[config.mk]
export PLATFORM = ihp-sg13g2
export DESIGN_NAME = sprite_layer_engine
export DESIGN_NICKNAME = d
export VERILOG_FILES = /design/src/rtl/sprite_layer_engine.sv
export SDC_FILE = /design/constraint.sdc
export NUM_CORES = 1
export LEC_CHECK = 0
export ABC_AREA = 1
export BUFFER_PORTS_ARGS = -buffer_cell sg13g2_buf_4
export CAP_MARGIN = 20
export CORE_UTILIZATION = 55
export CTS_CLUSTER_SIZE = 6
export DETAILED_ROUTE_END_ITERATION = 8
export GPL_ROUTABILITY_DRIVEN = 0
export PLACE_DENSITY = 0.92
export SLEW_MARGIN = 40
export SYNTH_ARGS = -nofsm -noshare
export SYNTH_HDL_FRONTEND = slang
export SYNTH_SLANG_ARGS = --single-unit
[constraint.sdc]
create_clock -name clk -period 1.9 [get_ports clk]
set_input_delay 0.285 -clock clk [delete_from_list [all_inputs] [get_ports clk]]
set_output_delay 0.285 -clock clk [all_outputs]
set_load 0.005 [all_outputs]
[src/rtl/sprite_layer_engine.sv]
// sprite_layer_engine: multi-sprite renderer with a three-stage pipeline.
// Stage 1 computes ROM addresses, stage 2 waits on the synchronous ROMs, and
// stage 3 picks the highest-priority opaque pixel and tracks collisions.
// Optional feature: define SPRITE_MIRROR_EN to add per-sprite horizontal flip.
module sprite_layer_engine #(
    parameter int                 NUM_SPRITES = 4,
    parameter int                 SPR_W       = 32,
    parameter int                 SPR_H       = 64,
    parameter int                 COORD_W     = 10,
    parameter int                 COLOR_W     = 12,
    parameter logic [COLOR_W-1:0] TRANSPARENT = '0,
    parameter int                 ADDR_W      = $clog2(SPR_W) + $clog2(SPR_H),
    parameter int                 ID_W        = (NUM_SPRITES > 1) ? $clog2(NUM_SPRITES) : 1
) (
    input  logic                           clk,
    input  logic                           reset,
    input  logic [COORD_W-1:0]             pix_row,
    input  logic [COORD_W-1:0]             pix_col,
    input  logic                           video_on,
    input  logic                           frame_start,
    input  logic [NUM_SPRITES*COORD_W-1:0] spr_x,
    input  logic [NUM_SPRITES*COORD_W-1:0] spr_y,
    input  logic [NUM_SPRITES-1:0]         spr_en,
`ifdef SPRITE_MIRROR_EN
    input  logic [NUM_SPRITES-1:0]         spr_flip,
`endif
    output logic [NUM_SPRITES*ADDR_W-1:0]  rom_addr,
    input  logic [NUM_SPRITES*COLOR_W-1:0] rom_data,
    output logic [COLOR_W-1:0]             pix_out,
    output logic                           pix_hit,
    output logic [ID_W-1:0]                hit_id,
    output logic [NUM_SPRITES-1:0]         collision
);

    localparam int XW = $clog2(SPR_W);
    localparam int YW = $clog2(SPR_H);

    // Frame-stable copies of the sprite configuration.
    logic [NUM_SPRITES*COORD_W-1:0] shadow_x_q, shadow_x_d;
    logic [NUM_SPRITES*COORD_W-1:0] shadow_y_q, shadow_y_d;
    logic [NUM_SPRITES-1:0]         shadow_en_q, shadow_en_d;
`ifdef SPRITE_MIRROR_EN
    logic [NUM_SPRITES-1:0]         shadow_flip_q, shadow_flip_d;
`endif

    // Pipeline registers; in_box and video bits double as the valid flags.
    logic [NUM_SPRITES*ADDR_W-1:0] rom_addr_q, rom_addr_d;
    logic [NUM_SPRITES-1:0]        in_box_s1_q, in_box_s1_d;
    logic [NUM_SPRITES-1:0]        in_box_s2_q, in_box_s2_d;
    logic                          video_s1_q, video_s1_d;
    logic                          video_s2_q, video_s2_d;
    logic [COLOR_W-1:0]            pix_out_q, pix_out_d;
    logic                          pix_hit_q, pix_hit_d;
    logic [ID_W-1:0]               hit_id_q, hit_id_d;
    logic [NUM_SPRITES-1:0]        acc_q, acc_d;
    logic [NUM_SPRITES-1:0]        collision_q, collision_d;

    // Stage-1 scratch values, one sprite at a time.
    logic [COORD_W:0]              dx, dy;
    logic [XW-1:0]                 col;

    // Stage-3 scratch values.
    logic [NUM_SPRITES-1:0]        opaque;
    logic [NUM_SPRITES-1:0]        event_bits;
    logic                          seen, multi;

    // Latch the sprite configuration only at frame boundaries to avoid tearing.
    always_comb begin
        shadow_x_d  = shadow_x_q;
        shadow_y_d  = shadow_y_q;
        shadow_en_d = shadow_en_q;
`ifdef SPRITE_MIRROR_EN
        shadow_flip_d = shadow_flip_q;
`endif
        if (frame_start) begin
            shadow_x_d  = spr_x;
            shadow_y_d  = spr_y;
            shadow_en_d = spr_en;
`ifdef SPRITE_MIRROR_EN
            shadow_flip_d = spr_flip;
`endif
        end
    end

    // Stage 1: signed offsets into each sprite box and the ROM address per sprite.
    always_comb begin
        // NOTE: every output of a combinational block gets a default first, so no path can infer a latch.
        rom_addr_d  = '0;
        in_box_s1_d = '0;
        dx          = '0;
        dy          = '0;
        col         = '0;
        for (int i = 0; i < NUM_SPRITES; i++) begin
            // Zero-extended subtraction: bit COORD_W is the sign, so a position
            // left of or above the sprite is never seen as a large positive offset.
            dx  = {1'b0, pix_col} - {1'b0, shadow_x_q[i*COORD_W +: COORD_W]};
            dy  = {1'b0, pix_row} - {1'b0, shadow_y_q[i*COORD_W +: COORD_W]};
            col = dx[XW-1:0];
`ifdef SPRITE_MIRROR_EN
            // SPR_W-1-dx within a power-of-two field is the bitwise inverse.
            if (shadow_flip_q[i]) begin
                col = ~dx[XW-1:0];
            end
`endif
            // Upper bits all zero means 0 <= offset < size (sign bit included).
            in_box_s1_d[i] = shadow_en_q[i] && (dx[COORD_W:XW] == '0) && (dy[COORD_W:YW] == '0);
            if (in_box_s1_d[i]) begin
                rom_addr_d[i*ADDR_W +: ADDR_W] = {dy[YW-1:0], col};
            end
        end
        in_box_s2_d = in_box_s1_q;
        video_s1_d  = video_on;
        video_s2_d  = video_s1_q;
    end

    // Stage 3: priority select of the lowest opaque index plus collision tracking.
    always_comb begin
        opaque     = '0;
        pix_out_d  = '0;
        pix_hit_d  = 1'b0;
        hit_id_d   = '0;
        seen       = 1'b0;
        multi      = 1'b0;
        for (int i = 0; i < NUM_SPRITES; i++) begin
            opaque[i] = in_box_s2_q[i] && video_s2_q &&
                        (rom_data[i*COLOR_W +: COLOR_W] != TRANSPARENT);
            if (opaque[i]) begin
                multi = multi | seen;
                seen  = 1'b1;
            end
        end
        // Walk downward so the lowest opaque index is the last one written.
        for (int i = NUM_SPRITES - 1; i >= 0; i--) begin
            if (opaque[i]) begin
                pix_out_d = rom_data[i*COLOR_W +: COLOR_W];
                hit_id_d  = ID_W'(i);
                pix_hit_d = 1'b1;
            end
        end
        event_bits = multi ? opaque : '0;
        // An overlap on the frame_start cycle still belongs to the closing frame.
        if (frame_start) begin
            collision_d = acc_q | event_bits;
            acc_d       = '0;
        end else begin
            collision_d = collision_q;
            acc_d       = acc_q | event_bits;
        end
    end

    // All state, with synchronous reset flushing the pipeline and configuration.
    always_ff @(posedge clk) begin
        // NOTE: sequential state uses non-blocking assignments so every flop samples pre-edge values.
        if (reset) begin
            shadow_x_q  <= '0;
            shadow_y_q  <= '0;
            shadow_en_q <= '0;
`ifdef SPRITE_MIRROR_EN
            shadow_flip_q <= '0;
`endif
            rom_addr_q  <= '0;
            in_box_s1_q <= '0;
            in_box_s2_q <= '0;
            video_s1_q  <= 1'b0;
            video_s2_q  <= 1'b0;
            pix_out_q   <= '0;
            pix_hit_q   <= 1'b0;
            hit_id_q    <= '0;
            acc_q       <= '0;
            collision_q <= '0;
        end else begin
            shadow_x_q  <= shadow_x_d;
            shadow_y_q  <= shadow_y_d;
            shadow_en_q <= shadow_en_d;
`ifdef SPRITE_MIRROR_EN
            shadow_flip_q <= shadow_flip_d;
`endif
            rom_addr_q  <= rom_addr_d;
            in_box_s1_q <= in_box_s1_d;
            in_box_s2_q <= in_box_s2_d;
            video_s1_q  <= video_s1_d;
            video_s2_q  <= video_s2_d;
            pix_out_q   <= pix_out_d;
            pix_hit_q   <= pix_hit_d;
            hit_id_q    <= hit_id_d;
            acc_q       <= acc_d;
            collision_q <= collision_d;
        end
    end

    assign rom_addr  = rom_addr_q;
    assign pix_out   = pix_out_q;
    assign pix_hit   = pix_hit_q;
    assign hit_id    = hit_id_q;
    assign collision = collision_q;

endmodule

[ihp-sg13g2_excerpts/config.mk]
# From ihp-sg13g2/config.mk (excerpt)
# A value set with ?= is a default, which the design's own settings replace.
export DONT_USE_CELLS += \
sg13g2_lgcp_1 \
sg13g2_sighold \
sg13g2_slgcp_1 \
sg13g2_dfrbp_2
export CORE_MARGIN ?= 17.5
export PLACE_DENSITY ?= 0.65
export MIN_ROUTING_LAYER    ?= Metal2
export MAX_ROUTING_LAYER    ?= Metal5
[ihp-sg13g2_excerpts/tech.lef]
# From ihp-sg13g2/lef/sg13g2_tech.lef (excerpt)
LAYER Metal2
  TYPE ROUTING ;
  DIRECTION VERTICAL ;
  PITCH 0.48 ;
  WIDTH 0.20 ;
END Metal2
LAYER Metal3
  TYPE ROUTING ;
  DIRECTION HORIZONTAL ;
  PITCH 0.42 ;
  WIDTH 0.20 ;
END Metal3
LAYER Metal4
  TYPE ROUTING ;
  DIRECTION VERTICAL ;
  PITCH 0.48 ;
  WIDTH 0.20 ;
END Metal4
LAYER Metal5
  TYPE ROUTING ;
  DIRECTION HORIZONTAL ;
  PITCH 0.42 ;
  WIDTH 0.20 ;
END Metal5
# From ihp-sg13g2/lef/sg13g2_stdcell.lef (excerpt)
SITE CoreSite
  CLASS CORE ;
  SIZE 0.48 BY 3.78 ;
END CoreSite
[ihp-sg13g2_excerpts/setRC.tcl]
# From ihp-sg13g2/setRC.tcl (excerpt)
# Resistance in kohm and capacitance in pF, per um of wire. Final timing uses extracted values instead.
set_layer_rc -layer Metal2 -resistance 2.53519E-03 -capacitance 1.69121E-04
set_layer_rc -layer Metal3 -resistance 1.54329E-03 -capacitance 1.82832E-04
set_layer_rc -layer Metal4 -resistance 6.31424E-04 -capacitance 1.66454E-04
set_layer_rc -layer Metal5 -resistance 6.84051E-04 -capacitance 8.57431E-05
set_wire_rc -signal -resistance 2.07259E-03 -capacitance 1.73072E-04
set_wire_rc -clock -resistance 2.48603E-03 -capacitance 1.44812E-04
[ihp-sg13g2_excerpts/cells.lib]
/* Excerpt of the cell library that the flow read, with its values unchanged. Cells: for some kinds
   of gate, the type with the most instances after synthesis of the first run. It also covers part
   of the worst setup path after layout of the first run. Delay tables are given for some arcs of
   that path. Further tables are examples, with their first few index points only. Everything else
   is left out. */
/* ihp-sg13g2/lib/sg13g2_stdcell_typ_1p20V_25C.lib */
library (sg13g2_stdcell_typ_1p20V_25C) {
  delay_model : table_lookup;
  capacitive_load_unit (1,pf);
  leakage_power_unit : "1pW";
  time_unit : "1ns";
  voltage_unit : "1V";
  input_threshold_pct_fall : 50;
  input_threshold_pct_rise : 50;
  nom_temperature : 25;
  nom_voltage : 1.2;
  output_threshold_pct_fall : 50;
  output_threshold_pct_rise : 50;
  slew_lower_threshold_pct_fall : 20;
  slew_lower_threshold_pct_rise : 20;
  slew_upper_threshold_pct_fall : 80;
  slew_upper_threshold_pct_rise : 80;
  operating_conditions (sg13g2_stdcell_typ_1p20V_25C) {
    process : 1;
    temperature : 25;
    voltage : 1.2;
  }
  lu_table_template (TIMING_DELAY_7x7ds1) {
    variable_1 : input_net_transition;
    variable_2 : total_output_net_capacitance;
  }
  power_lut_template (passive_POWER_7x1ds1) {
    variable_1 : input_transition_time;
  }
  cell (sg13g2_a21oi_1) {
    area : 9.072;
    pin (Y) {
      direction : "output";
      function : "!((A1*A2)+B1)";
      timing () {
        related_pin : "A1";
        timing_sense : negative_unate;
        timing_type : combinational;
        cell_rise (TIMING_DELAY_7x7ds1) {
          index_1 ("0.0186, 0.0966, 0.174, 0.3294, 0.6408, 1.263, 2.5074");
          index_2 ("0.001, 0.0234, 0.039, 0.0648, 0.108, 0.18, 0.3");
          values ( \
            "0.0469102, 0.178703, 0.268736, 0.417645, 0.666346, 1.08112, 1.77306", \
            "0.0726478, 0.211162, 0.301619, 0.450773, 0.700058, 1.11469, 1.80719", \
            "0.0867366, 0.238452, 0.33006, 0.479457, 0.728737, 1.14493, 1.8359", \
            "0.104241, 0.286579, 0.384197, 0.536899, 0.787412, 1.20277, 1.8944", \
            "0.123357, 0.362764, 0.476565, 0.644055, 0.90416, 1.32262, 2.015", \
            "0.142695, 0.469674, 0.613915, 0.814119, 1.10644, 1.5496, 2.25152", \
            "0.167298, 0.610371, 0.806202, 1.06678, 1.42268, 1.93598, 2.69387" \
          );
        }
      }
    }
    pin (A1) {
      direction : "input";
      capacitance : 0.00301392;
    }
    pin (A2) {
      direction : "input";
      capacitance : 0.00304949;
    }
    pin (B1) {
      direction : "input";
      capacitance : 0.00287829;
    }
  }
  cell (sg13g2_dfrbpq_1) {
    area : 48.9888;
    cell_leakage_power : 510.516;
    pin (Q) {
      direction : "output";
      function : "IQ";
    }
    pin (CLK) {
      direction : "input";
      capacitance : 0.00276968;
      internal_power () {
        rise_power (passive_POWER_7x1ds1) {
          index_1 ("0.0186, 0.0966");
          values ( \
            "0.0110468, 0.0106605" \
          );
        }
      }
    }
    pin (D) {
      direction : "input";
      capacitance : 0.00141962;
    }
    pin (RESET_B) {
      direction : "input";
      capacitance : 0.00508666;
    }
    ff (IQ,IQN) {
      clear : "RESET_B'";
      clocked_on : "CLK";
      next_state : "D";
    }
  }
  cell (sg13g2_inv_1) {
    area : 5.4432;
    cell_leakage_power : 63.0032;
    pin (Y) {
      direction : "output";
      function : "!(A)";
    }
    pin (A) {
      direction : "input";
      capacitance : 0.00286745;
    }
  }
  cell (sg13g2_nand2_1) {
    area : 7.2576;
    cell_leakage_power : 81.2456;
    pin (Y) {
      direction : "output";
      function : "!(A*B)";
      timing () {
        related_pin : "A";
        timing_sense : negative_unate;
        timing_type : combinational;
        cell_fall (TIMING_DELAY_7x7ds1) {
          index_1 ("0.0186, 0.0966, 0.174, 0.3294, 0.6408, 1.263, 2.5074");
          index_2 ("0.001, 0.0234, 0.039, 0.0648, 0.108, 0.18, 0.3");
          values ( \
            "0.0301493, 0.124142, 0.187883, 0.29313, 0.469409, 0.762919, 1.25192", \
            "0.0529312, 0.165599, 0.230177, 0.335584, 0.511926, 0.805905, 1.2946", \
            "0.0657727, 0.201198, 0.27019, 0.377409, 0.55381, 0.84744, 1.33675", \
            "0.083334, 0.257155, 0.338092, 0.455491, 0.636576, 0.930417, 1.41947", \
            "0.108238, 0.339725, 0.442995, 0.58445, 0.789091, 1.09727, 1.58804", \
            "0.142924, 0.458353, 0.594399, 0.778627, 1.03151, 1.38982, 1.91688", \
            "0.191579, 0.617376, 0.80621, 1.05328, 1.38733, 1.84044, 2.47157" \
          );
        }
      }
    }
    pin (A) {
      direction : "input";
      capacitance : 0.00288593;
    }
    pin (B) {
      direction : "input";
      capacitance : 0.00297812;
    }
  }
  cell (sg13g2_nor2_1) {
    area : 7.2576;
    cell_leakage_power : 82.9235;
    pin (Y) {
      direction : "output";
      function : "!(A+B)";
    }
    pin (A) {
      direction : "input";
      capacitance : 0.00304068;
    }
    pin (B) {
      direction : "input";
      capacitance : 0.00291906;
    }
  }
  cell (sg13g2_nor2_2) {
    area : 10.8864;
    pin (Y) {
      direction : "output";
      function : "!(A+B)";
      timing () {
        related_pin : "B";
        timing_sense : negative_unate;
        timing_type : combinational;
        cell_fall (TIMING_DELAY_7x7ds1) {
          index_1 ("0.0186, 0.0966, 0.174, 0.3294, 0.6408, 1.263, 2.5074");
          index_2 ("0.001, 0.0234, 0.039, 0.0648, 0.108, 0.18, 0.3");
          values ( \
            "0.0197571, 0.0476104, 0.0650549, 0.0937577, 0.141823, 0.221673, 0.354802", \
            "0.0386333, 0.0870498, 0.10944, 0.141944, 0.191559, 0.271936, 0.405015", \
            "0.0485818, 0.112864, 0.141504, 0.180362, 0.23623, 0.320312, 0.454285", \
            "0.060578, 0.150354, 0.188545, 0.239802, 0.308881, 0.40617, 0.549165", \
            "0.0757694, 0.202549, 0.257308, 0.327136, 0.420615, 0.5438, 0.714947", \
            "0.0931214, 0.270547, 0.349765, 0.451501, 0.580804, 0.751288, 0.973879", \
            "0.108972, 0.352664, 0.46555, 0.612956, 0.803258, 1.04346, 1.35258" \
          );
        }
      }
    }
    pin (A) {
      direction : "input";
      capacitance : 0.00580332;
    }
    pin (B) {
      direction : "input";
      capacitance : 0.00560432;
    }
  }
  cell (sg13g2_o21ai_1) {
    area : 9.072;
    cell_leakage_power : 126.64;
    pin (Y) {
      direction : "output";
      function : "!((A1+A2)*B1)";
    }
    pin (A1) {
      direction : "input";
      capacitance : 0.00337155;
    }
    pin (A2) {
      direction : "input";
      capacitance : 0.0033406;
    }
    pin (B1) {
      direction : "input";
      capacitance : 0.00320963;
    }
  }
}
Word level (Yosys, flattened, before mapping) --
Index checks and enable logic that the tools add are counted.
Word-level totals: word-level logic and storage cells 85, flip-flop bits (word level) 161, output and inout port bits 63
Cells by class: bitwise logic cells 7, multiplexer cells 18, reductions and logical operators 35, add/subtract/negate cells 8
Operators with widths (number):
- $sub 10x10->11 | 8
- $mux 12 | 4
- $reduce_bool 12->1 | 4
- $logic_not 6->1 | 4
- $logic_not 5->1 | 4
- $logic_and 1x1->1 | 16
- $reduce_or 2->1 | 6
- $mux 1 | 11
- $mux 2 | 2
- $mux 4 | 1
- $not 1->1 | 4
- $or 4x4->4 | 1
- $reduce_or 3->1 | 1
- $or 1x1->1 | 2

Depth between registers and ports, before layout --
Gate-level depths: netlist of the first run.
depth after elaboration 10, gate-level depth with buffers 18, gate-level depth less buffers 16

Least setup slack after synthesis of the first run --
Ideal clock, no wire load.
path kind input port to flip-flop, from input port pix_row[0], to register rom_addr_q[24], in the netlist rom_addr[24], stages 17, setup slack 346 ps, arrival 1435 ps, required time 1781 ps, path buffers 2, library setup time 119 ps, cells stage by stage buf_8 -> inv_8 -> nand2_2 -> a21oi_2 -> nor2b_2 -> nor2_2 -> nand2_2 -> nand3_1 -> nand3_1 -> nand3_1 -> nand3_1 -> nor2_1 -> nand3_1 -> nor2b_1 -> nand3_1 -> buf_4 -> nor2b_2
Between the ends: word-level cells in the longest chain between the ends 5
RTL lines:
- from (decl) | RTL line 17 | input logic [COORD_W-1:0] pix_row,
- $sub 10x10->11 | RTL line 97 | dy = {1'b0, pix_row} - {1'b0, shadow_y_q[i*COORD_W +: COORD_W]};
- $logic_not 5->1 | RTL line 106 | in_box_s1_d[i] = shadow_en_q[i] && (dx[COORD_W:XW] == '0) && (dy[COORD_W:YW] == '0);
- $logic_and 1x1->1 | RTL line 106
- $not 1->1 (no line)
- $reduce_or 2->1 (no line)
- to (signal assigned) | RTL line 178 | rom_addr_q <= rom_addr_d;
- to (decl) | RTL line 47 | logic [NUM_SPRITES*ADDR_W-1:0] rom_addr_q, rom_addr_d;
No other way between the ends. A chain may end at the register's enable or synchronous reset.

Worst setup path after layout of the first run --
from register shadow_y_q[31], to register rom_addr_q[41], in the netlist rom_addr[41]
Between the ends: word-level cells in the longest chain between the ends 5
RTL lines:
- from (decl) | RTL line 40 | logic [NUM_SPRITES*COORD_W-1:0] shadow_y_q, shadow_y_d;
- from (signal assigned) | RTL line 173 | shadow_y_q <= shadow_y_d;
- $sub 10x10->11 (*) | RTL line 97
- $logic_not 5->1 | RTL line 106
- $logic_and 1x1->1 | RTL line 106
- $not 1->1 (no line)
- $reduce_or 2->1 (no line)
Mark *: on every way between the ends. The rest lies on a longest branch, timed or not.

The excerpt's cells in the synthesized netlist of the first run --
Cells by type:
- nand2_1 | number 230, total area 1669.2 µm²
- dfrbpq_1 | number 161, total area 7887.2 µm²
- inv_1 | number 148, total area 805.6 µm²
- nor2_1 | number 106, total area 769.3 µm²
- o21ai_1 | number 103, total area 934.4 µm²
- a21oi_1 | number 40, total area 362.9 µm²
- nor2_2 | number 5, total area 54.4 µm²
- other types (24) | number 327, total area 3566.2 µm²
- total | number 1120, total area 16049.3 µm²

Slew, load and delay along the final worst setup path of the first run --
Extracted parasitics: loads include the wires, and delays are computed at the effective capacitance, not at the whole load.
Launch: path kind flip-flop to flip-flop, launch clock arrival 0.3726 ns
Arcs:
- dfrbpq_1 | pins CLK to Q, edge in and out rise to rise, wire delay to the input 0.0000 ns, input slew 0.0242 ns, fanout 3, output load 0.0157 pF, arc delay 0.2016 ns, output arrival 0.5742 ns
- xnor2_1 | pins B to Y, edge in and out rise to rise, wire delay to the input 0.0003 ns, input slew 0.0718 ns, fanout 2, output load 0.0181 pF, arc delay 0.1722 ns, output arrival 0.7467 ns
- a21oi_2 | pins A1 to Y, edge in and out rise to fall, wire delay to the input 0.0003 ns, input slew 0.1763 ns, fanout 2, output load 0.0115 pF, arc delay 0.1112 ns, output arrival 0.8582 ns
- nor2_1 | pins B to Y, edge in and out fall to rise, wire delay to the input 0.0002 ns, input slew 0.0758 ns, fanout 1, output load 0.0066 pF, arc delay 0.0874 ns, output arrival 0.9457 ns
- nor2_2 | pins B to Y, edge in and out rise to fall, wire delay to the input 0.0000 ns, input slew 0.0787 ns, fanout 2, output load 0.0182 pF, arc delay 0.0676 ns, output arrival 1.0134 ns
- buf_1 | pins A to X, edge in and out fall to fall, wire delay to the input 0.0003 ns, input slew 0.0491 ns, fanout 2, output load 0.0116 pF, arc delay 0.0918 ns, output arrival 1.1055 ns
- a21oi_1 | pins A1 to Y, edge in and out fall to rise, wire delay to the input 0.0001 ns, input slew 0.0449 ns, fanout 2, output load 0.0093 pF, arc delay 0.1054 ns, output arrival 1.2109 ns
- nand2_1 | pins A to Y, edge in and out rise to fall, wire delay to the input 0.0000 ns, input slew 0.1026 ns, fanout 1, output load 0.0041 pF, arc delay 0.0699 ns, output arrival 1.2808 ns
- a21oi_1 | pins A1 to Y, edge in and out fall to rise, wire delay to the input 0.0000 ns, input slew 0.0496 ns, fanout 1, output load 0.0064 pF, arc delay 0.0897 ns, output arrival 1.3706 ns
- xnor2_1 | pins B to Y, edge in and out rise to rise, wire delay to the input 0.0000 ns, input slew 0.0792 ns, fanout 1, output load 0.0043 pF, arc delay 0.1032 ns, output arrival 1.4738 ns
- nand2_1 | pins A to Y, edge in and out rise to fall, wire delay to the input 0.0000 ns, input slew 0.0733 ns, fanout 1, output load 0.0035 pF, arc delay 0.0581 ns, output arrival 1.5320 ns
- nor3_1 | pins C to Y, edge in and out fall to rise, wire delay to the input 0.0000 ns, input slew 0.0415 ns, fanout 1, output load 0.0040 pF, arc delay 0.0894 ns, output arrival 1.6213 ns
- nand3_1 | pins B to Y, edge in and out rise to fall, wire delay to the input 0.0000 ns, input slew 0.0930 ns, fanout 2, output load 0.0104 pF, arc delay 0.1384 ns, output arrival 1.7598 ns
- buf_2 | pins A to X, edge in and out fall to fall, wire delay to the input 0.0002 ns, input slew 0.1156 ns, fanout 7, output load 0.0381 pF, arc delay 0.1541 ns, output arrival 1.9140 ns
- nor3_1 | pins C to Y, edge in and out fall to rise, wire delay to the input 0.0004 ns, input slew 0.0720 ns, fanout 1, output load 0.0090 pF, arc delay 0.1452 ns, output arrival 2.0596 ns
At the end point: arrival 2.0598 ns, required time 2.1186 ns, setup slack 0.0588 ns

==> key figures, run 1 <==
Status
  – Outcome: finished, violations left
  – Violations in the final reports: fanout limit

Die
  – Tapcell count: 0
  – Initial Utilization: between 50% and 60%
  – Chip width: approximately 210 um
  – Num rows: 44
  – Ports: approximately 220
  – Die height: 206 um
  – Area of the core: between 20000 and 30000 um^2
  – Die footprint: 42400 um^2

Timing
  – Total negative slack: 0 ns
  – Final min period: approximately 1.8 ns
  – Endpoints failing setup: 0
  – Max-fanout violation count: 1
  – Fin crit share: 96.9%
  – Hold WS: slightly below 0.08 ns
  – Max Clk Rate: roughly 540 MHz
  – Worst slew margin: around 90%
  – Setup ws final: 0.0588 ns
  – Final Hold Viols: 0
  – Clock skew: 0.0176 ns
  – Unrepaired setup endpoints after global routing: yes
  – Max Slew Vio Count: 0
  – Pin slew with the least headroom to its limit: about 0.31 ns

Routing
  – Post-detailed-route wirelength per cell: between 20 and 25 um
  – Final ANT Viol Nets: 0
  – Initial DRT Pass Iterations: 5
  – 1st-iter DRT viols: 508
  – Vias: 8562
  – Final wirelength: between 30000 and 40000 um
  – Vias per inst: 5.46
  – DRC Markers: 0

Min path
  – Worst hold path type: primary input to flip-flop

Layout
  – Reg area: ~7900 um^2
  – Post-layout util: 77.7%
  – Fin cells: around 1600
  – Layout Nets: 1725
  – Design area: between 20000 and 25000 um^2
  – Layout cell share with drive strength beyond 1: roughly a fifth
  – Antenna fix cells: 0
  – Area growth syn-to-layout: 37.3%
  – Area occupied by multi-input gates: around 7000 um^2
  – # fillers: between 1000 and 1500

Clock network
  – H-tree levels: 5
  – Clock latency on the worst-skew pair: 0.38 ns
  – Clock tree sinks: 161
  – Max clock buf depth: 3
  – CTS clk-pin slew, worst paths: ~0.02 ns
  – TritonCTS clock tree: done
  – Clk root buf: buf_8
  – Hold_buf cts: 0
  – CTS buffer count: 49

Critical path
  – Crit end category: flip-flop
  – CP arrival: about 2.1 ns
  – CP required: around 2.1 ns
  – Slowest stage delay, CP: about 0.2 ns
  – CP Class: flip-flop to flip-flop
  – Slowest cell on crit path: dfrbpq_1
  – Critical Path, Cell by Cell: xnor2_1 -> a21oi_2 -> nor2_1 -> nor2_2 -> buf_1 -> a21oi_1 -> nand2_1 -> a21oi_1 -> xnor2_1 -> nand2_1 -> nor3_1 -> nand3_1 -> buf_2 -> nor3_1
  – Crit start category: flip-flop
  – CP Max Fanout: 7

Global routing
  – Vias in the first global route: 8330
  – First-pass GRT wire length: approximately 57000 um
  – Antenna violations before repair: 0
  – Tot GR Track Use: 12.0%
  – Overflow left after global routing: 0
  – Largest net degree at the start of global routing: 17

Synthesis
  – Synth top area share: a little under 50%
  – Post-Synthesis Cells: between 1000 and 1500
  – Synthesized area: around 16000 um^2
  – Flops & latches, synth: ~160
  – Syn Area/Cell: around 14 um^2
  – Ys Warns: 1
  – Unique masters post-synth: 31
  – Top cells by area, synth: dfrbpq_1, nand2_1, o21ai_1
  – Register area share after synthesis: just under 50%
  – Cell accounting for the most synthesized area: dfrbpq_1

Placed design
  – Port Buffers: 218
  – Placed cells: about 1500
  – Post-DP HPWL: ~31000 um
  – Pre-CTS setup slack: -0.0442 ns
  – Placed Area: ~20000 um^2

Power
  – Int Pwr: ~7.6 mW
  – Comb pwr share: under 10%
  – Switching share of power: between 15 and 20%
  – Clock power frac: 38.9%
  – Worst VDD drop: ~0.011 V
  – Pwr/cell area: about 420 nW/um^2
  – Flop pwr share: approximately half
  – NetSw: between 1.5 and 2 mW
  – Tot Pwr: ~9.2 mW
  – LEAKAGE: between 500 and 600 nW

Job
  – Maxcap violations: 0
## worst max-delay path, delay by kind of cell, from the launching register on
kind / cells / cell delay (ns)
and+or+nand+nor: 7 / 0.67
xor gates and xnor gates: 2 / 0.27
buffers and inverters: 2 / 0.24
AOI/OAI and AO/OA: 3 / 0.31
DFF: 1 / 0.20
## timing repair
action                                  in CTS  in global routing
resized for setup                            0                  9
setup buffers                                0                  6
endpoints found under the setup margin       0                 33
## layout make-up
cell class                 instances  area share (%)
sequential                       161            35.8
tie                              161            5.30
multi-input combinational        761            31.4
clock inverter                     1          0.0247
inverter                         153            3.89
timing repair buffer             282            16.8
clock buffer                      49            6.83
## cell families (layout without fill, tap and decap cells)
| kind of cell | count (synthesis) | in the layout | synth area share [%] |
|---|---|---|---|
| AND/OR/NAND/NOR | 511 | 511 | 25.7 |
| XOR/XNOR | 71 | 71 | 6.42 |
| other | 1 | 161 | 0.0452 |
| buffers and inverters | 197 | 485 | 7.88 |
| flip-flops | 161 | 161 | 49.1 |
| AO/OA/AOI/OAI | 179 | 179 | 10.8 |
## per-layer routing
metal,global-route usage [%],up-vias,wire length (um)
Metal4,0.619,0,2720
Metal2,30.5,3767,19700
Metal3,18.1,372,16300
Metal5,0,-,0
Metal1,-,4423,-
## cells in the mapped netlist (all sizes together)
cell type	count
nand2	243
dfrbpq	161
inv	153
nor2	111
o21ai	103
xnor2	53
a21oi	48
nand3	47
buf	44
nor3	37
nand2b	30
nor2b	28
a22oi	24
xor2	18
nor4	11
a221oi	3
nand4	3
a21o	1
and3	1
tiehi	1
## power by group through the flow
| stage | sequential [mW] | combinational [mW] | clock [mW] |
|---|---|---|---|
| floorplan | 4.78 | 0.517 | 0 |
| global placement | 4.79 | 0.812 | 0 |
| detailed placement | 4.79 | 0.836 | 0 |
| CTS | 4.75 | 0.852 | 3.62 |
| global route | 4.76 | 0.964 | 3.77 |
| finish | 4.76 | 0.881 | 3.59 |
## worst paths after layout
check / start / endpoint / slack [ns] / cells past startpoint
min: video_on / video_s1_q / 0.08 / 2
min reg2reg: in_box_s1_q[0] / in_box_s2_q[0] / 0.24 / 1
max: shadow_y_q[31] / rom_addr[41] / 0.06 / 14
max reg2reg: shadow_y_q[31] / rom_addr[41] / 0.06 / 14
## sequential cells by signal (all words and copies together) (netlist names)
signal and cells:
rom_addr 44, video_s2_q 1, shadow_y_q 40, pix_out 12
shadow_x_q 40, shadow_en_q 4, hit_id 2, in_box_s2_q 4
pix_hit 1, collision 4, in_box_s1_q 4, acc_q 4
video_s1_q 1
## cell usage in the layout, fill, tap and decap left out, drive strengths merged
master,count
a21oi,48
a21o,1
nand4,3
dfrbpq,161
a22oi,24
inv,154
nor2,111
xor2,18
buf,331
nand2b,30
nand3,47
and3,1
tiehi,161
xnor2,53
nor3,37
nor4,11
a221oi,3
nor2b,28
nand2,243
o21ai,103
Power figures use the tool's default switching activity.
==> run 2: changes to the inputs <==
- CELL_PAD_IN_SITES_DETAIL_PLACEMENT: not set -> 0
- CELL_PAD_IN_SITES_GLOBAL_PLACEMENT: not set -> 2
- CORE_UTILIZATION: 55 -> 34
- PLACE_DENSITY: 0.92 -> 0.91
==> run 2 against run 1 <==
Sequential power about the same. Maximum frequency grew 7.8%. Critical path depth up 1. The run still ends with fanout limit unresolved. Largest cell class unchanged. Via count shrank 6.3%. Setup slack improved by 0.13 ns. Critical path type unchanged. Non-clock buffer count grew 4. Count of clock-buffer cells in the layout stayed put.
==> key figures, run 2 (same netlist as run 1, synthesis figures left out) <==
Status
  – Outcome: finished, violations left
  – Violations in the final reports: fanout limit

Layout
  – Layout Nets: 1729 (+0.23%)
  – Reg area: 7890 um^2 (unchanged)
  – Layout cell share with drive strength beyond 1: 20.7% (-0.44 points)
  – Most frequent cells in the layout: nand2_1, buf_4, tiehi
  – Design area: 22000 um^2 (about the same)
  – Area growth syn-to-layout: 37.4% (about the same)
  – Antenna fix cells: 0 (unchanged)
  – Commonest non-fill, non-tap cell in the layout: nand2_1
  – # fillers: 2872 (+140%)
  – Largest register FFs: 44 (unchanged)
  – Area occupied by multi-input gates: 6910 um^2 (about the same)

Placed design
  – Port Buffers: 218 (unchanged)
  – Placed Area: 20500 um^2 (+0.16%)
  – Post-DP HPWL: 32700 um (+4.8%)

Critical path
  – Reg-to-reg slack, setup: 0.19 ns (+0.13 ns)
  – Critical Path, Cell by Cell: xnor2_1 -> a21oi_2 -> nand2_1 -> nand3_1 -> nand2_2 -> nand2_1 -> nand2_1 -> nand3_1 -> nor2b_1 -> nor2_1 -> nand3_1 -> nor2_1 -> nand2_2 -> buf_2 -> nor3_1
  – Crit end category: flip-flop
  – FF-to-FF End: rom_addr[5]
  – Slowest stage delay, CP: 0.21 ns (about the same)
  – Slowest cell on crit path: dfrbpq_1
  – CP Class: flip-flop to flip-flop
  – Crit start category: flip-flop
  – CP required: 2.13 ns (about the same)
  – CP arrival: 1.94 ns (-0.12 ns)
  – CP Max Fanout: 6 (-1)
  – Critical R2R Launch: shadow_x_q[1]
  – Reg2Reg Depth: 15 (+1)

Routing
  – Vias per inst: 5.10 (-6.6%)
  – Initial DRT Pass Iterations: 4 (-1)
  – Final ANT Viol Nets: 0 (unchanged)
  – 1st-iter DRT viols: 335 (-34%)
  – DRC Markers: 0 (unchanged)
  – Post-detailed-route wirelength per cell: 24.7 um (about the same)
  – Final wirelength: 38900 um (+0.35%)
  – Vias: 8019 (-6.3%)

Clock network
  – Clock latency on the worst-skew pair: 0.37 ns (about the same)
  – H-tree levels: 5 (unchanged)
  – CTS clk-pin slew, worst paths: 0.02 ns (about the same)
  – Clk root buf: buf_8
  – Max clock buf depth: 3 (unchanged)
  – CTS buffer count: 49 (unchanged)
  – Clock tree sinks: 161 (unchanged)
  – TritonCTS clock tree: done

Global routing
  – Overflow left after global routing: 0 (unchanged)
  – First-pass GRT wire length: 58300 um (+1.4%)
  – Antenna violations before repair: 0 (unchanged)
  – Largest net degree at the start of global routing: 17 (unchanged)
  – Vias in the first global route: 8392 (+0.74%)
  – Tot GR Track Use: 8.05% (-3.9 points)

Die
  – Ports: 219 (unchanged)
  – Die height: 252 um (+23%)
  – Initial Utilization: 34.3% (-22 points)
  – Tapcell count: 0 (unchanged)
  – Num rows: 57 (+30%)
  – Die footprint: 63600 um^2 (+50%)
  – Area of the core: 46700 um^2 (+65%)
  – Chip width: 252 um (+23%)

Timing
  – Worst slew margin: 86.3% (-1.5 points)
  – Max-fanout violation count: 1 (unchanged)
  – Final Hold Viols: 0 (unchanged)
  – Clock skew: 0.00824 ns (-0.00933 ns)
  – Endpoints failing setup: 0 (unchanged)
  – Pin slew with the least headroom to its limit: 0.345 ns (+0.0385 ns)
  – Max Clk Rate: 585 MHz (+7.8%)
  – Fin crit share: 89.9% (-7.0 points)
  – Final min period: 1.71 ns (-0.133 ns)
  – Max Slew Vio Count: 0 (unchanged)
  – Unrepaired setup endpoints after global routing: yes

Power
  – Worst VDD drop: 0.0128 V (+16%)
  – Comb pwr share: 9.2% (-0.3 points)
  – Switching share of power: 17.7% (+0.14 points)
  – LEAKAGE: 1670 nW (+190%)
  – Int Pwr: 7.60 mW (about the same)
  – Tot Pwr: 9.25 mW (+0.17%)
  – Clock power frac: 39.4% (+0.5 points)
  – Flop pwr share: 51.4% (about the same)
  – NetSw: 1.64 mW (+0.99%)
  – Pwr/cell area: 419 nW/um^2 (+0.11%)

Min path
  – Hold Path Origin: video_on
  – Hold Path Sink: video_s1_q
  – WHS Path Cells: 2 (unchanged)
  – Worst hold path type: primary input to flip-flop

Job
  – Maxcap violations: 0 (unchanged)
-- run 2: how the worst max path moves through the flow --
stage,start,to,slack [ns],cells past startpoint
finish,shadow_x_q[1],rom_addr[5],0.19,15
global route,shadow_y_q[20],rom_addr[29],-0.007,15
CTS,shadow_y_q[11],rom_addr[19],0.08,14
detailed placement,pix_row[1],rom_addr[19],-0.08,16
global placement,pix_row[1],rom_addr[19],-0.03,17
floorplan,pix_row[0],rom_addr[24],0.35,17
-- run 2: metal layers --
layer	wire [um]	track usage, %
Metal5	0	0
Metal4	651	0
Metal3	18300	13.8
Metal2	19900	18.9
-- run 2: power by group through the flow --
stage / clock network (mW) / logic (mW) / registers [mW]
4_1_cts: 3.69 / 0.848 / 4.75
5_1_grt: 3.84 / 0.952 / 4.76
6_report: 3.64 / 0.851 / 4.75
3_5_place_dp: 0 / 0.844 / 4.79
2_1_floorplan: 0 / 0.517 / 4.78
3_3_place_gp: 0 / 0.840 / 4.79
-- run 2: area by class of cell --
| class | count | share of cell area, % |
|---|---|---|
| clock inverter | 1 | 0.0247 |
| sequential | 161 | 35.8 |
| timing repair buffer | 286 | 16.9 |
| tie | 161 | 5.30 |
| multi-input combinational | 761 | 31.3 |
| inverter | 153 | 3.88 |
| clock buffer | 49 | 6.82 |
-- run 2: critical path, delay by kind of cell (launching register included) --
kind	cells	cell delay, ns
AOI/OAI and AO/OA	1	0.09
xor gates and xnor gates	1	0.12
DFF	1	0.21
buffers and inverters	1	0.12
and+or+nand+nor	12	1.02
-- run 2: metrics by stage --
step | instances | setup TNS (ns) | setup WS (ns) | hold WS, ns | util [%]
floorplan | 1280 | 0 | 0.346 | 0.246 | -
global placement | 1518 | -0.0538 | -0.0283 | 0.249 | 43.8
detailed placement | 1518 | -0.241 | -0.0787 | 0.250 | 43.8
CTS | 1568 | 0 | 0.0766 | 0.0346 | 47.0
global route | 1572 | -0.0173 | -0.00735 | 0.0303 | 47.2
finish | 1572 | 0 | 0.191 | 0.0671 | 47.2
-- run 2: repair_timing --
action | in CTS | in global routing
setup endpoints to repair | 0 | 23
gates resized for setup | 0 | 11
setup buffers | 0 | 4
hold buffers | 0 | 0
==> run 3: changes to the inputs <==
==> constraint.sdc (replaced) <==
create_clock -name clk -period 1.9 [get_ports clk]
set_input_delay 0.19 -clock clk [delete_from_list [all_inputs] [get_ports clk]]
set_output_delay 0.19 -clock clk [all_outputs]
set_load 0.005 [all_outputs]
==> run 3 against run 2 <==
The flow still finishes with violations (fanout limit). Sequential share of layout area decreased by 2.2 points. Clock power about the same. Final cell count increased by 5.5%. Sequential power about the same. Wire length is 3.8% higher. Clock skew increased by 0.0076 ns. Total power is 1.4% higher. Non-clock buffer count rose by 86. Combinational power grew 15%. Worst hold slack lost 0.043 ns. Critical path depth unchanged. Maximum frequency decreased by 2.1%. Critical endpoint is now rom_addr[23]. Largest power group unchanged.
==> key figures, run 3 (same netlist as run 1, synthesis figures left out) <==
Status
  – Outcome: finished, violations left
  – Violations in the final reports: fanout limit

Clock network
  – Clock tree sinks: 161 (unchanged)
  – Max clock buf depth: 3 (unchanged)
  – TritonCTS clock tree: done
  – Clk root buf: buf_8
  – H-tree levels: 5 (unchanged)
  – CTS buffer count: 49 (unchanged)
  – Clock latency on the worst-skew pair: 0.38 ns (about the same)
  – CTS clk-pin slew, worst paths: 0.03 ns (about the same)

Die
  – Die height: 252 um (unchanged)
  – Die footprint: 63600 um^2 (unchanged)
  – Chip width: 252 um (unchanged)
  – Tapcell count: 0 (unchanged)
  – Area of the core: 46700 um^2 (unchanged)
  – Ports: 219 (unchanged)
  – Num rows: 57 (unchanged)
  – Initial Utilization: 34.3% (unchanged)

Power
  – Flop pwr share: 50.7% (-0.7 points)
  – Worst VDD drop: 0.00857 V (-33%)
  – Switching share of power: 17.9% (+0.13 points)
  – Comb pwr share: 10.4% (+1.2 points)
  – Tot Pwr: 9.38 mW (+1.4%)
  – LEAKAGE: 1610 nW (-3.6%)
  – NetSw: 1.68 mW (+2.1%)
  – Int Pwr: 7.70 mW (+1.3%)
  – Pwr/cell area: 399 nW/um^2 (-4.8%)
  – Clock power frac: 38.9% (-0.5 points)

Timing
  – Final Hold Viols: 0 (unchanged)
  – Hold WS: 0.0240 ns (-0.0431 ns)
  – Setup ws final: 0.155 ns (-0.0368 ns)
  – Max Clk Rate: 573 MHz (-2.1%)
  – Endpoints failing setup: 0 (unchanged)
  – Worst slew margin: 88.4% (+2.1 points)
  – Pin slew with the least headroom to its limit: 0.292 ns (-0.0526 ns)
  – Max Slew Vio Count: 0 (unchanged)
  – Final min period: 1.75 ns (+0.0368 ns)
  – Fin crit share: 91.9% (+1.9 points)
  – Clock skew: 0.0159 ns (+0.00763 ns)
  – Unrepaired setup endpoints after global routing: yes
  – Max-fanout violation count: 1 (unchanged)

Routing
  – Vias: 8310 (+3.6%)
  – Post-detailed-route wirelength per cell: 24.3 um (-1.6%)
  – Final ANT Viol Nets: 0 (unchanged)
  – 1st-iter DRT viols: 257 (-23%)
  – Metal4 routed WL: 589 um (-9.5%)
  – Metal2 Wirelength: 21100 um (+6.3%)
  – DRC Markers: 0 (unchanged)
  – Metal3 wire length: 18600 um (+1.4%)
  – Final wirelength: 40300 um (+3.8%)
  – Vias per inst: 5.01 (-1.7%)
  – Initial DRT Pass Iterations: 4 (unchanged)

Layout
  – Antenna fix cells: 0 (unchanged)
  – Layout Nets: 1815 (+5.0%)
  – Most frequent cells in the layout: nand2_1, buf_4, tiehi
  – Layout cell share with drive strength beyond 1: 20.1% (-0.59 points)
  – Commonest non-fill, non-tap cell in the layout: nand2_1
  – Area occupied by multi-input gates: 6930 um^2 (+0.34%)
  – Post-layout util: 50.2% (+3.1 points)
  – Area growth syn-to-layout: 46.3%
  – Reg area: 7890 um^2 (unchanged)
  – # fillers: 2778 (-3.3%)
  – Largest register FFs: 44 (unchanged)
  – Fin cells: 1658 (+5.5%)

Placed design
  – Port Buffers: 218 (unchanged)
  – Post-DP HPWL: 32900 um (+0.52%)
  – Placed cells: 1510 (-0.53%)
  – Pre-CTS setup slack: -0.0683 ns (+0.0104 ns)

Critical path
  – Crit-path leading delay family: simple AND/OR/NAND/NOR gates
  – Slowest cell on crit path: dfrbpq_2
  – Critical Path, Cell by Cell: nand2_2 -> a21oi_2 -> nor2b_2 -> nor2_2 -> nand2_2 -> nand3_1 -> nand3_1 -> nand3_1 -> nand3_1 -> nor2_1 -> nand3_1 -> nor2b_1 -> nand3_1 -> buf_4 -> nor2b_1
  – Crit end category: flip-flop
  – CP Class: flip-flop to flip-flop
  – CP Max Fanout: 5 (-1)
  – Slowest stage delay, CP: 0.20 ns (about the same)
  – Crit start category: flip-flop
  – CP required: 2.15 ns (+0.02 ns)
  – CP Buf/Inv Count: 1 (unchanged)
  – Most common cell on crit path: nand3_1
  – CP arrival: 1.99 ns (+0.05 ns)

Min path
  – Worst hold path type: primary input to flip-flop

Global routing
  – Vias in the first global route: 8781 (+4.6%)
  – Largest net degree at the start of global routing: 17 (unchanged)
  – Overflow left after global routing: 0 (unchanged)
  – Tot GR Track Use: 8.30% (+0.25 points)
  – Antenna violations before repair: 0 (unchanged)
  – First-pass GRT wire length: 60400 um (+3.7%)

Job
  – Maxcap violations: 0 (unchanged)
## run 3: repair_timing
action / 4_1_cts / 5_1_grt
resized for setup: 0 / 17
hold buffers: 73 / 11
endpoints found under the hold margin: 73 / 10
setup buffers: 1 / 13
setup endpoints to repair: 1 / 41
pin swaps: 0 / 14
## run 3: path summary, 6_finish.rpt
kind,start,endpoint,slack [ns],depth (start not counted)
setup / recovery,shadow_y_q[20],rom_addr[23],0.15,15
hold / removal,spr_x[3],shadow_x_q[3],0.02,3
setup reg to reg,shadow_y_q[20],rom_addr[23],0.15,15
hold reg to reg,in_box_s1_q[2],in_box_s2_q[2],0.25,1
## run 3: power groups by stage
stage,Clock [mW],Sequential [mW],Combinational (mW)
2_1_floorplan,0,4.78,0.517
3_3_place_gp,0,4.79,0.841
3_5_place_dp,0,4.79,0.846
4_1_cts,3.71,4.75,0.945
5_1_grt,3.86,4.76,1.08
6_report,3.65,4.75,0.975
## run 3: layout make-up
cell class / instances / share of cell area (%)
inverter: 153 / 3.65
multi-input combinational: 761 / 29.5
tie: 161 / 4.97
sequential: 161 / 33.6
clock buffer: 49 / 6.40
timing repair buffer: 372 / 21.9
clock inverter: 1 / 0.0232
## run 3: routing by layer
metal / global-route usage, % / up-vias / share of wire, %
Metal1: - / 4599 / -
Metal2: 19.8 / 3603 / 52
Metal3: 13.9 / 108 / 46
Metal4: 0 / 0 / 1.5
Metal5: 0 / - / 0
## run 3: through the flow
step / instance area [um^2] / setup TNS [ns]
detailed placement: 20400 / -0.452
global route: 23500 / -0.0172
global placement: 20400 / -0.383
CTS: 23100 / 0
finish: 23500 / 0
floorplan: 17200 / 0
## run 3: tightest hold or removal path: stages
cell     delay [ns]
buf_4          0.06
inv_1          0.04
o21ai_1        0.07
